--- config.mk ---
export PLATFORM = ihp-sg13g2
export DESIGN_NAME = vga_box_renderer
export DESIGN_NICKNAME = d
export VERILOG_FILES = /design/src/rtl/vga_pkg.sv /design/src/rtl/vga_sync_delay.sv /design/src/rtl/vga_box_renderer.sv
export SDC_FILE = /design/constraint.sdc
export NUM_CORES = 1
export LEC_CHECK = 0
export BUFFER_PORTS_ARGS = -buffer_cell sg13g2_buf_2
export CAP_MARGIN = 20
export CELL_PAD_IN_SITES_DETAIL_PLACEMENT = 0
export CELL_PAD_IN_SITES_GLOBAL_PLACEMENT = 2
export CORE_AREA = 18 18 117 194
export DETAILED_ROUTE_END_ITERATION = 8
export DIE_AREA = 0 0 135 212
export PLACE_DENSITY_LB_ADDON = 0.08
export SETUP_SLACK_MARGIN = 0.02
export SYNTH_ARGS = -nofsm -noshare
export SYNTH_HDL_FRONTEND = slang
export SYNTH_HIERARCHICAL = 1
export SYNTH_SLANG_ARGS = --single-unit
--- constraint.sdc ---
create_clock -name Clock -period 1.7 [get_ports Clock]
set_input_delay 0.255 -clock Clock [delete_from_list [all_inputs] [get_ports Clock]]
set_output_delay 0.255 -clock Clock [all_outputs]
set_load 0.1 [all_outputs]
--- src/rtl/vga_pkg.sv ---
// vga_pkg: shared VGA defaults, pixel/axis types and the per-axis bounce step
package vga_pkg;
    localparam int H_ACTIVE = 800;
    localparam int V_ACTIVE = 600;
    typedef struct packed {
        logic [7:0] r;
        logic [7:0] g;
        logic [7:0] b;
    } rgb_t;
    typedef enum logic {MOVE_POS, MOVE_NEG} dir_t;
    typedef struct packed {
        dir_t        dir;
        logic [11:0] pos;
    } axis_t;
    // Saturates at either edge and reverses on the same tick
    function automatic axis_t bounce(axis_t a, logic [11:0] lim, logic [11:0] step);
        return (a.dir == MOVE_POS)
            ? ((a.pos + step >= lim) ? axis_t'{MOVE_NEG, lim} : axis_t'{MOVE_POS, a.pos + step})
            : ((a.pos <= step) ? axis_t'{MOVE_POS, 12'd0} : axis_t'{MOVE_NEG, a.pos - step});
    endfunction
endpackage

--- src/rtl/vga_sync_delay.sv ---
// vga_sync_delay: DEPTH-stage shift register for {blank_n, sync_n, hSync_n, vSync_n}, reset to inactive
module vga_sync_delay #(
    parameter int         DEPTH = 2,
    parameter logic [3:0] RST_V = 4'b0111
) (
    input  logic       clk_i,
    input  logic       rst_i,
    input  logic [3:0] d_i,
    output logic [3:0] q_o
);
    logic [DEPTH-1:0][3:0] sr_q;
    always_ff @(posedge clk_i) begin
        if (rst_i) begin
            sr_q <= {DEPTH{RST_V}};
        end else begin
            sr_q[0] <= d_i;
            for (int i = 1; i < DEPTH; i++) sr_q[i] <= sr_q[i-1];
        end
    end
    assign q_o = sr_q[DEPTH-1];
endmodule

--- src/rtl/vga_box_renderer.sv ---
// vga_box_renderer: 2-stage bouncing-box pixel generator; VGA_CHECKER_EN selects a 32x32 checker background
module vga_box_renderer
    import vga_pkg::*;
#(
    parameter int   H_ACTIVE = vga_pkg::H_ACTIVE,
    parameter int   V_ACTIVE = vga_pkg::V_ACTIVE,
    parameter int   BOX_W    = 64,
    parameter int   BOX_H    = 48,
    parameter int   STEP     = 2,
    parameter rgb_t BOX_RGB  = 24'hFF0000,
    parameter rgb_t BG_RGB   = 24'h000040
) (
    input  logic        Clock,
    input  logic        Reset,
    input  logic [10:0] nextX,
    input  logic [9:0]  nextY,
    input  logic        blank_n,
    input  logic        sync_n,
    input  logic        hSync_n,
    input  logic        vSync_n,
    input  logic        motionEn,
    output logic [7:0]  red,
    output logic [7:0]  green,
    output logic [7:0]  blue,
    output logic        blankOut_n,
    output logic        syncOut_n,
    output logic        hSyncOut_n,
    output logic        vSyncOut_n
);
    localparam logic [11:0] X_MAX = 12'(H_ACTIVE - BOX_W);
    localparam logic [11:0] Y_MAX = 12'(V_ACTIVE - BOX_H);
    localparam logic [11:0] BW    = 12'(BOX_W);
    localparam logic [11:0] BH    = 12'(BOX_H);
    localparam logic [11:0] STP   = 12'(STEP);

    axis_t       ax_q, ax_d, ay_q, ay_d;
    logic        vs_q, blank_q, in_box_q, in_box_d, tick;
    logic [11:0] px, py;
    rgb_t        rgb_q, rgb_d, bg;

    assign px   = {1'b0, nextX};
    assign py   = {2'b0, nextY};
    assign tick = vs_q & ~vSync_n;

    always_comb begin
        ax_d     = (tick && motionEn) ? bounce(ax_q, X_MAX, STP) : ax_q;
        ay_d     = (tick && motionEn) ? bounce(ay_q, Y_MAX, STP) : ay_q;
        in_box_d = (px >= ax_q.pos) && (px < ax_q.pos + BW) && (py >= ay_q.pos) && (py < ay_q.pos + BH);
        rgb_d    = !blank_q ? rgb_t'(24'h0) : in_box_q ? BOX_RGB : bg;
    end

`ifdef VGA_CHECKER_EN
    logic chk_q;
    always_ff @(posedge Clock) chk_q <= Reset ? 1'b0 : nextX[5] ^ nextY[5];
    assign bg = chk_q ? rgb_t'(24'h0) : BG_RGB;
`else
    assign bg = BG_RGB;
`endif

    always_ff @(posedge Clock) begin
        if (Reset) begin
            ax_q     <= axis_t'{MOVE_POS, 12'd0};
            ay_q     <= axis_t'{MOVE_POS, 12'd0};
            vs_q     <= 1'b1;
            blank_q  <= 1'b0;
            in_box_q <= 1'b0;
            rgb_q    <= '0;
        end else begin
            ax_q     <= ax_d;
            ay_q     <= ay_d;
            vs_q     <= vSync_n;
            blank_q  <= blank_n;
            in_box_q <= in_box_d;
            rgb_q    <= rgb_d;
        end
    end

    vga_sync_delay #(.DEPTH(2), .RST_V(4'b0111)) u_sync (
        .clk_i (Clock),
        .rst_i (Reset),
        .d_i   ({blank_n, sync_n, hSync_n, vSync_n}),
        .q_o   ({blankOut_n, syncOut_n, hSyncOut_n, vSyncOut_n})
    );

    assign red   = rgb_q.r;
    assign green = rgb_q.g;
    assign blue  = rgb_q.b;
endmodule

Word-level counts from Yosys, hierarchy flattened
Cells that the tools add are included.

word-level totals
  register bits after elaboration = 61
  input port bits = 28
  word-level logic and storage cells = 41
  output and inout port bits = 28

operators by class
  reductions and logical operators = 5
  add/sub/neg operators = 6
  mux-type cells = 7
  $lt $le $gt $ge = 8
  bitwise logic cells = 3

operators by type and width
  kind                                                                                    count
  13-bit two-way mux                                                                      6
  12-bit by 2-bit adder with 12-bit output (second input constant)                        2
  12-bit by 10-bit greater-or-equal comparator with 1-bit output (second input constant)  2
  12-bit by 2-bit less-or-equal comparator with 1-bit output (second input constant)      2
  24-bit two-way mux                                                                      1
  12-bit by 2-bit subtractor with 12-bit output (second input constant)                   2
  12-bit by 6-bit adder with 12-bit output (second input constant)                        1
  12-bit by 7-bit adder with 12-bit output (second input constant)                        1
  10-bit by 12-bit greater-or-equal comparator with 1-bit output                          1
  11-bit by 12-bit greater-or-equal comparator with 1-bit output                          1
  10-bit by 12-bit < comparator with 1-bit output                                         1
  11-bit by 12-bit < comparator with 1-bit output                                         1
  1-bit logical AND                                                                       4
  1-bit NOT                                                                               2
  2-bit OR reduction                                                                      1
  1-bit bitwise AND                                                                       1

Longest topological paths before layout
Gate-level depths: netlist of run 1.

  word-level depth = 5
  mapped depth = 10
  gate-level depth less buffers = 7

By module
The synthesis of run 1 kept the hierarchy.

modules (own cells, without submodules)
  module            times used  seq. area each (µm²)  area an instance (µm²)  cells an instance
  vga_box_renderer  1           1420.7                5692.8                  458
  vga_sync_delay    1           391.9                 500.8                   21

Worst setup path after synthesis of run 1
OpenSTA, ideal clock, no wires.

  kind = reg-to-reg
  from = reg ax_q[3] (netlist name)
  to = reg ax_q[2] (netlist name)
  slack = 0.282 ns
  period minus slack after synthesis = 1.418 ns
  cell stages (with the launch flop) = 11
  arrival time = 1.280 ns
  required time = 1.562 ns
  buffers on the path = 3
  library setup time = 0.138 ns
  cell sequence = dfrbpq_1 > buf_16 > and4_1 > buf_8 > and2_2 > buf_8 > nor2b_2 > mux2_2 > o21ai_1 > a21oi_1 > a221oi_1

between the ends
  cells in the longest elaborated chain, start to end = 4
  elaborated cells between the ends (all ways) = 6
  classes of those cells = add/sub (1); order compare (2); mux (3)

RTL lines
  what                                                            line                    text
  from (decl)                                                     vga_box_renderer.sv:36  axis_t ax_q, ax_d, ay_q, ay_d;
  from (signal assigned)                                          vga_box_renderer.sv:62  ax_q <= axis_t'{MOVE_POS, 12'd0};
  12-bit by 2-bit adder with 12-bit output                        vga_pkg.sv:18           ? ((a.pos + step >= lim) ? axis_t'{MOVE_NEG, lim} : axis_t'{MOVE_POS, a.pos + step})
  12-bit by 10-bit greater-or-equal comparator with 1-bit output  vga_pkg.sv:18
  13-bit two-way mux                                              vga_pkg.sv:18
  13-bit two-way mux *                                            vga_pkg.sv:18

Every way passes the cells marked *; elsewhere a longest branch is shown, timed or not.
A chain may end at the register's enable or synchronous reset.

Final worst setup path of run 1
  from = reg ax_q[7] (netlist name)
  to = reg ax_q[12] (netlist name)

The elaborated chain is that of the path after synthesis.

==> results of run 1 <==
cells by family after synthesis:
kind of cell / count (synthesis) / share of synthesized area
xor gates and xnor gates: 9 / 0.0211
buffers and inverters: 93 / 0.165
DFF: 37 / 0.293
muxes: 2 / 0.00615
other: 3 / 0.00352
AOI/OAI and AO/OA: 129 / 0.213
and+or+nand+nor: 206 / 0.299
state kept, by name, summed over array words and instances, names as in the netlist:
register	cells
vs_q	1
u_sync/sr_q	4
blue	1
red	1
ay_q	12
blank_q	1
in_box_q	1
u_sync/q_o	4
ax_q	12
report_power, final:
group	internal (µW)	switching, µW	total [µW]
sequential	1200	14.5	1210
combinational	110	250	360
clock	393	245	639
total	1700	509	2210
synthesized netlist by cell type (10+ instances only):
library cell	instances	area share
o21ai_1	48	0.070
nor2_1	44	0.052
dfrbpq_1	37	0.29
buf_1	36	0.042
a21oi_1	35	0.051
nand2_1	29	0.034
inv_1	25	0.022
nand2b_1	25	0.037
a22oi_1	22	0.039
buf_8	20	0.076
nor3_1	20	0.029
nand3_1	16	0.023
nor2b_1	16	0.023
a221oi_1	14	0.033
or2_1	12	0.018
a21o_1	10	0.021
and2_1	10	0.015
buf_2	10	0.015
per-stage QoR:
| stage | utilization | setup slack, ns | cell area, µm² |
|---|---|---|---|
| 2_1_floorplan | - | 0.282 | 6550 |
| 3_3_place_gp | 0.369 | 0.185 | 6310 |
| 3_5_place_dp | 0.369 | 0.164 | 6310 |
| 4_1_cts | 0.382 | 0.150 | 6540 |
| 5_1_grt | 0.382 | 0.0297 | 6540 |
| 6_report | 0.382 | 0.198 | 6540 |
worst min-delay path by stage:
stage / cells past startpoint / from / end
6_report: 2 / blank_n / u_sync/sr_q[3]
5_1_grt: 2 / blank_n / u_sync/sr_q[3]
4_1_cts: 2 / blank_n / u_sync/sr_q[3]
3_5_place_dp: 1 / u_sync/sr_q[3] / u_sync/q_o[3]
3_3_place_gp: 1 / u_sync/sr_q[3] / u_sync/q_o[3]
2_1_floorplan: 1 / in_box_q / blue[6]
cell type report:
cell class | count | area, µm² | share of cell area
flip-flops and latches | 37 | 1810 | 0.277
inverters | 25 | 136 | 0.0208
repair buffers | 78 | 642 | 0.0982
tie cells | 52 | 377 | 0.0577
multi-input cells | 346 | 3340 | 0.511
clock buffers | 9 | 212 | 0.0325
clock inverters | 3 | 16.3 | 0.00250
critical path: cells and delay by family, from the launching register on:
| kind | cells | cell delay, ns |
|---|---|---|
| and+or+nand+nor | 5 | 0.75 |
| AOI/OAI and AO/OA | 2 | 0.37 |
| DFF | 1 | 0.23 |
routing by layer:
layer | wire (µm) | track usage
Metal2 | 8370 | 0.194
Metal3 | 4490 | 0.0811
Metal4 | 375 | 0
Metal5 | 0 | 0
what timing repair did:
item | in CTS | in global routing
setup endpoints to repair | 0 | 1
hold endpoints to repair | 0 | 0
resized for setup | 0 | 1
==> impl_metrics.tcl, run 1 <==
set metrics [dict create \
    drt-total-wl_mm 13.2 \
    hold_path_class "in2reg" \
    rows 46 \
    endpoint_kind "flip-flop" \
    layout_common_cells "o21ai_1 (48), nor2_1 (43), buf_2 (42), dfrbpq_1 (37), tiehi (37)" \
    worst_ep_required_time_ns 1.72 \
    synthesis.instances 479 \
    stdcell_count 550 \
    die_w_um 135 \
    first_pass_iters 4 \
    critPathKind "reg2reg" \
    synth_cell_types 40 \
    r2r_slack_ns 0.20 \
    power.leakage_uw 0.663 \
    coreArea_um2 17100 \
    final_max_slew_viol_count 0 \
    critical_path.startpoint "ax_q[7]" \
    cp_data_arrival_time_ns 1.53 \
    crit_chain "and4_1 > nand3_1 > a22oi_1 > or2_2 > nand3_1 > and2_2 > a221oi_1" \
    clock_latency_ns 0.17 \
    vdd_drop_max_uv 2990 \
    r2r-end "ax_q[12]" \
    dieArea_um2 28600 \
    fill_cells 1211 \
    grt_max_degree 9 \
    post-cts-setup-buffers 0 \
    drt_iter0_drc 188 \
    numPortBuffers 38 \
    ctsHoldBuffers 0 \
    timing.fmax_mhz 666 \
    rsz0062_at_grt "false" \
    drive_above_1_share 0.115 \
    cts_buffer_depth 2 \
    dp_cells 538 \
    fin_crit_ns 1.50 \
    antenna_found_initial 0 \
    fin_skew_ns 0.00353 \
    p_total_uw 2210 \
    cts_root_buffer "buf_8" \
    area_growth_pct 5.59 \
    cp_slowest_stage_delay_ns 0.25 \
    routedWlPerCell_um 24.1 \
    final_common_cell "o21ai_1" \
    n_tap_cell 0 \
    r2r_start "ax_q[7]" \
    diodes 0 \
    dpl.hpwl_mm 10.9 \
    finalHoldViolCount 0 \
    slew_headroom 0.848 \
    slowest_stage "and4_1" \
    numCtsBuffers 9 \
    worst_setup_path_start_kind "flip-flop" \
    nets 577 \
    drv_fanout 0 \
    max_cap_violations 0 \
    start_util 0.362 \
    worstPathMaxFanout 6 \
    post-route-drc-count 0 \
    fin_hold_ws_ns 0.240 \
    clkTransAtPathRegs_ns 0.03 \
    ys.flop_type "dfrbpq_1" \
    crit_end "ax_q[12]" \
    ys_seq_elements 37 \
    yosysWarningCount 4 \
    fin_crit_sh 0.883 \
    overflow 0 \
    r2r_cells 7 \
    power_density_nw_per_um2 338 \
    gp_congestion 0.478 \
    ant_nets 0 \
    die_h_um 212 \
    cts_tree "built" \
    synth_area_um2 6190 \
    worst_slew_pin_slew_ns 0.380 \
    outcome "finished, final reports clean" \
    seq_area_frac_synth 0.293 \
    vias 3241 \
    grt_pass1_wl_mm 21.0 \
    cp_common_cell "nand3_1" \
    cts.sinks 37 \
    htreeDepth 3 \
    pin_count 56 \
    setup_viol 0 \
    gr-usage-all-layers 0.0659 \
    tns_ns 0 \
    syn_avg_cell_area_um2 12.9 \
    grt_pass1_vias 3308 \
    vias_per_cell 5.89 \
]
No activity file was read; power rests on OpenSTA's default activity.
==> inputs of run 2 (changes only) <==
Settings changed: RECOVER_POWER from default to 50.
==> run 2 against run 1 <==
  * Clock-buffer cell count is the same
  * Wire length shrank 0.26%
  * Highest routed layer unchanged
  * Power is essentially flat
  * Clock power is essentially flat
==> impl_metrics.tcl, run 2 (synthesized netlist as in run 1, its figures left out) <==
set metrics [dict create \
    outcome "finished, final reports clean" \
    drt_iter0_drc 187 \
    antenna_found_initial 0 \
    rows 46 \
    grt_pass1_wl_mm 21.0 \
    intPower_uw 1700 \
    power_density_nw_per_um2 339 \
    timing.fmax_mhz 666 \
    r2r_slack_ns 0.20 \
    numCtsBuffers 9 \
    first_pass_iters 4 \
    worst_slew_pin_slew_ns 0.432 \
    dpl.hpwl_mm 10.9 \
    overflow 0 \
    clock_latency_ns 0.17 \
    max_cap_violations 0 \
    clkTransAtPathRegs_ns 0.03 \
    switchingPower_uw 509 \
    sw_frac_of_total 0.230 \
    worst_setup_path_start_kind "flip-flop" \
    p_total_uw 2210 \
    cp.buffers_inverters 0 \
    numPortBuffers 38 \
    hp-start "blank_n" \
    p_comb_frac 0.162 \
    r2r_start "ax_q[7]" \
    vias_per_cell 5.91 \
    slowest_stage "and4_1" \
    cp_common_cell "nand3_1" \
    die_w_um 135 \
    ant_nets 0 \
    cts_root_buffer "buf_8" \
    holdPathEnd "u_sync/sr_q[3]" \
    finalHoldViolCount 0 \
    pwr-share-clk 0.289 \
    wl_metal3_mm 4.48 \
    fill_cells 1219 \
    reg_top3 "ax_q (12), ay_q (12)" \
    vias 3252 \
    fin_crit_sh 0.883 \
    routedWlPerCell_um 24.0 \
    cts.sinks 37 \
    slew_headroom 0.828 \
    crit_chain "and4_1 > nand3_1 > a22oi_1 > or2_2 > nand3_1 > and2_2 > a221oi_1" \
    pin_count 56 \
    rsz0062_at_grt "false" \
    layout_common_cells "buf_1 (50), o21ai_1 (48), nor2_1 (43), dfrbpq_1 (37), tiehi (37)" \
    cts_buffer_depth 2 \
    cts_tree "built" \
    power.leakage_uw 0.662 \
    r2r-end "ax_q[12]" \
    seqPwrFrac 0.549 \
    worstPathMaxFanout 6 \
    gp_congestion 0.478 \
    post-cts-setup-buffers 0 \
    area_growth_pct 5.18 \
    grt_max_degree 9 \
    grt_pass1_vias 3308 \
    setup_viol 0 \
    critPathKind "reg2reg" \
    seq_area_um2 1810 \
    post-route-drc-count 0 \
    fin_crit_ns 1.50 \
    start_util 0.362 \
    final_common_cell "buf_1" \
    htreeDepth 3 \
    worst_ep_required_time_ns 1.72 \
    nets 577 \
    r2r_cells 7 \
    holdPathStages 2 \
    hold_path_class "in2reg" \
    metal2Wirelength_mm 8.28 \
    dieArea_um2 28600 \
    wl_metal4_um 443 \
    n_tap_cell 0 \
    diodes 0 \
    endpoint_kind "flip-flop" \
    coreArea_um2 17100 \
    fin_skew_ns 0.00353 \
    die_h_um 212 \
    drive_above_1_share 0.0891 \
    cp_data_arrival_time_ns 1.52 \
    drv_fanout 0 \
    vdd_drop_max_uv 3030 \
    cp_slowest_stage_delay_ns 0.25 \
    multi_input_area_um2 3340 \
    gr-usage-all-layers 0.0659 \
    final_max_slew_viol_count 0 \
    tns_ns 0 \
    crit_family "simple AND/OR/NAND/NOR gates" \
    drt-total-wl_mm 13.2 \
]
-- run 2: layer usage --
metal   vias to the layer above  track usage  share of wire
Metal5                        -            0              0
Metal2                     1441        0.194           0.63
Metal3                       66       0.0811           0.34
Metal1                     1745            -              -
Metal4                        0            0          0.034
-- run 2: final cells by class --
cell class              instances  area share
multi-input cells             346       0.513
flip-flops and latches         37       0.278
repair buffers                 78      0.0947
tie cells                      52      0.0579
clock buffers                   9      0.0326
inverters                      25      0.0209
clock inverters                 3     0.00251
-- run 2: repair_timing --
item,CTS,global route
resized for setup,0,1
hold buffers,0,0
endpoints found under the setup margin,0,1
-- run 2: power by group through the flow --
stage          Sequential (µW)  Combinational, µW  Clock (µW)
2_1_floorplan             1220                315           0
3_3_place_gp              1220                356           0
3_5_place_dp              1220                356           0
4_1_cts                   1210                357         665
5_1_grt                   1220                398         695
6_report                  1210                359         639
-- run 2: stage by stage --
stage | util | instance area [µm²] | setup slack, ns | hold WS [ns] | std cells
6_report | 0.381 | 6520 | 0.198 | 0.240 | 550
5_1_grt | 0.381 | 6520 | 0.0297 | 0.225 | 550
4_1_cts | 0.382 | 6540 | 0.150 | 0.227 | 550
3_5_place_dp | 0.369 | 6310 | 0.164 | 0.255 | 538
3_3_place_gp | 0.369 | 6310 | 0.185 | 0.248 | 538
2_1_floorplan | - | 6550 | 0.282 | 0.225 | 528
-- run 2: worst register-to-register path: stages (launching register included) --
cell      delay [ns]
dfrbpq_1        0.23
and4_1          0.25
nand3_1         0.11
a22oi_1         0.21
or2_2           0.15
nand3_1         0.10
and2_2          0.14
a221oi_1        0.16
-- run 2: worst max-delay path by stage --
stage	startpoint	endpoint	cells past startpoint
final	ax_q[7]	ax_q[12]	7
after global routing	ax_q[6]	ax_q[7]	8
after floorplan	ax_q[3]	ax_q[2]	10
after detailed placement	ax_q[3]	ax_q[4]	7
after CTS	ax_q[3]	ax_q[4]	7
after global placement	ax_q[3]	ax_q[4]	7
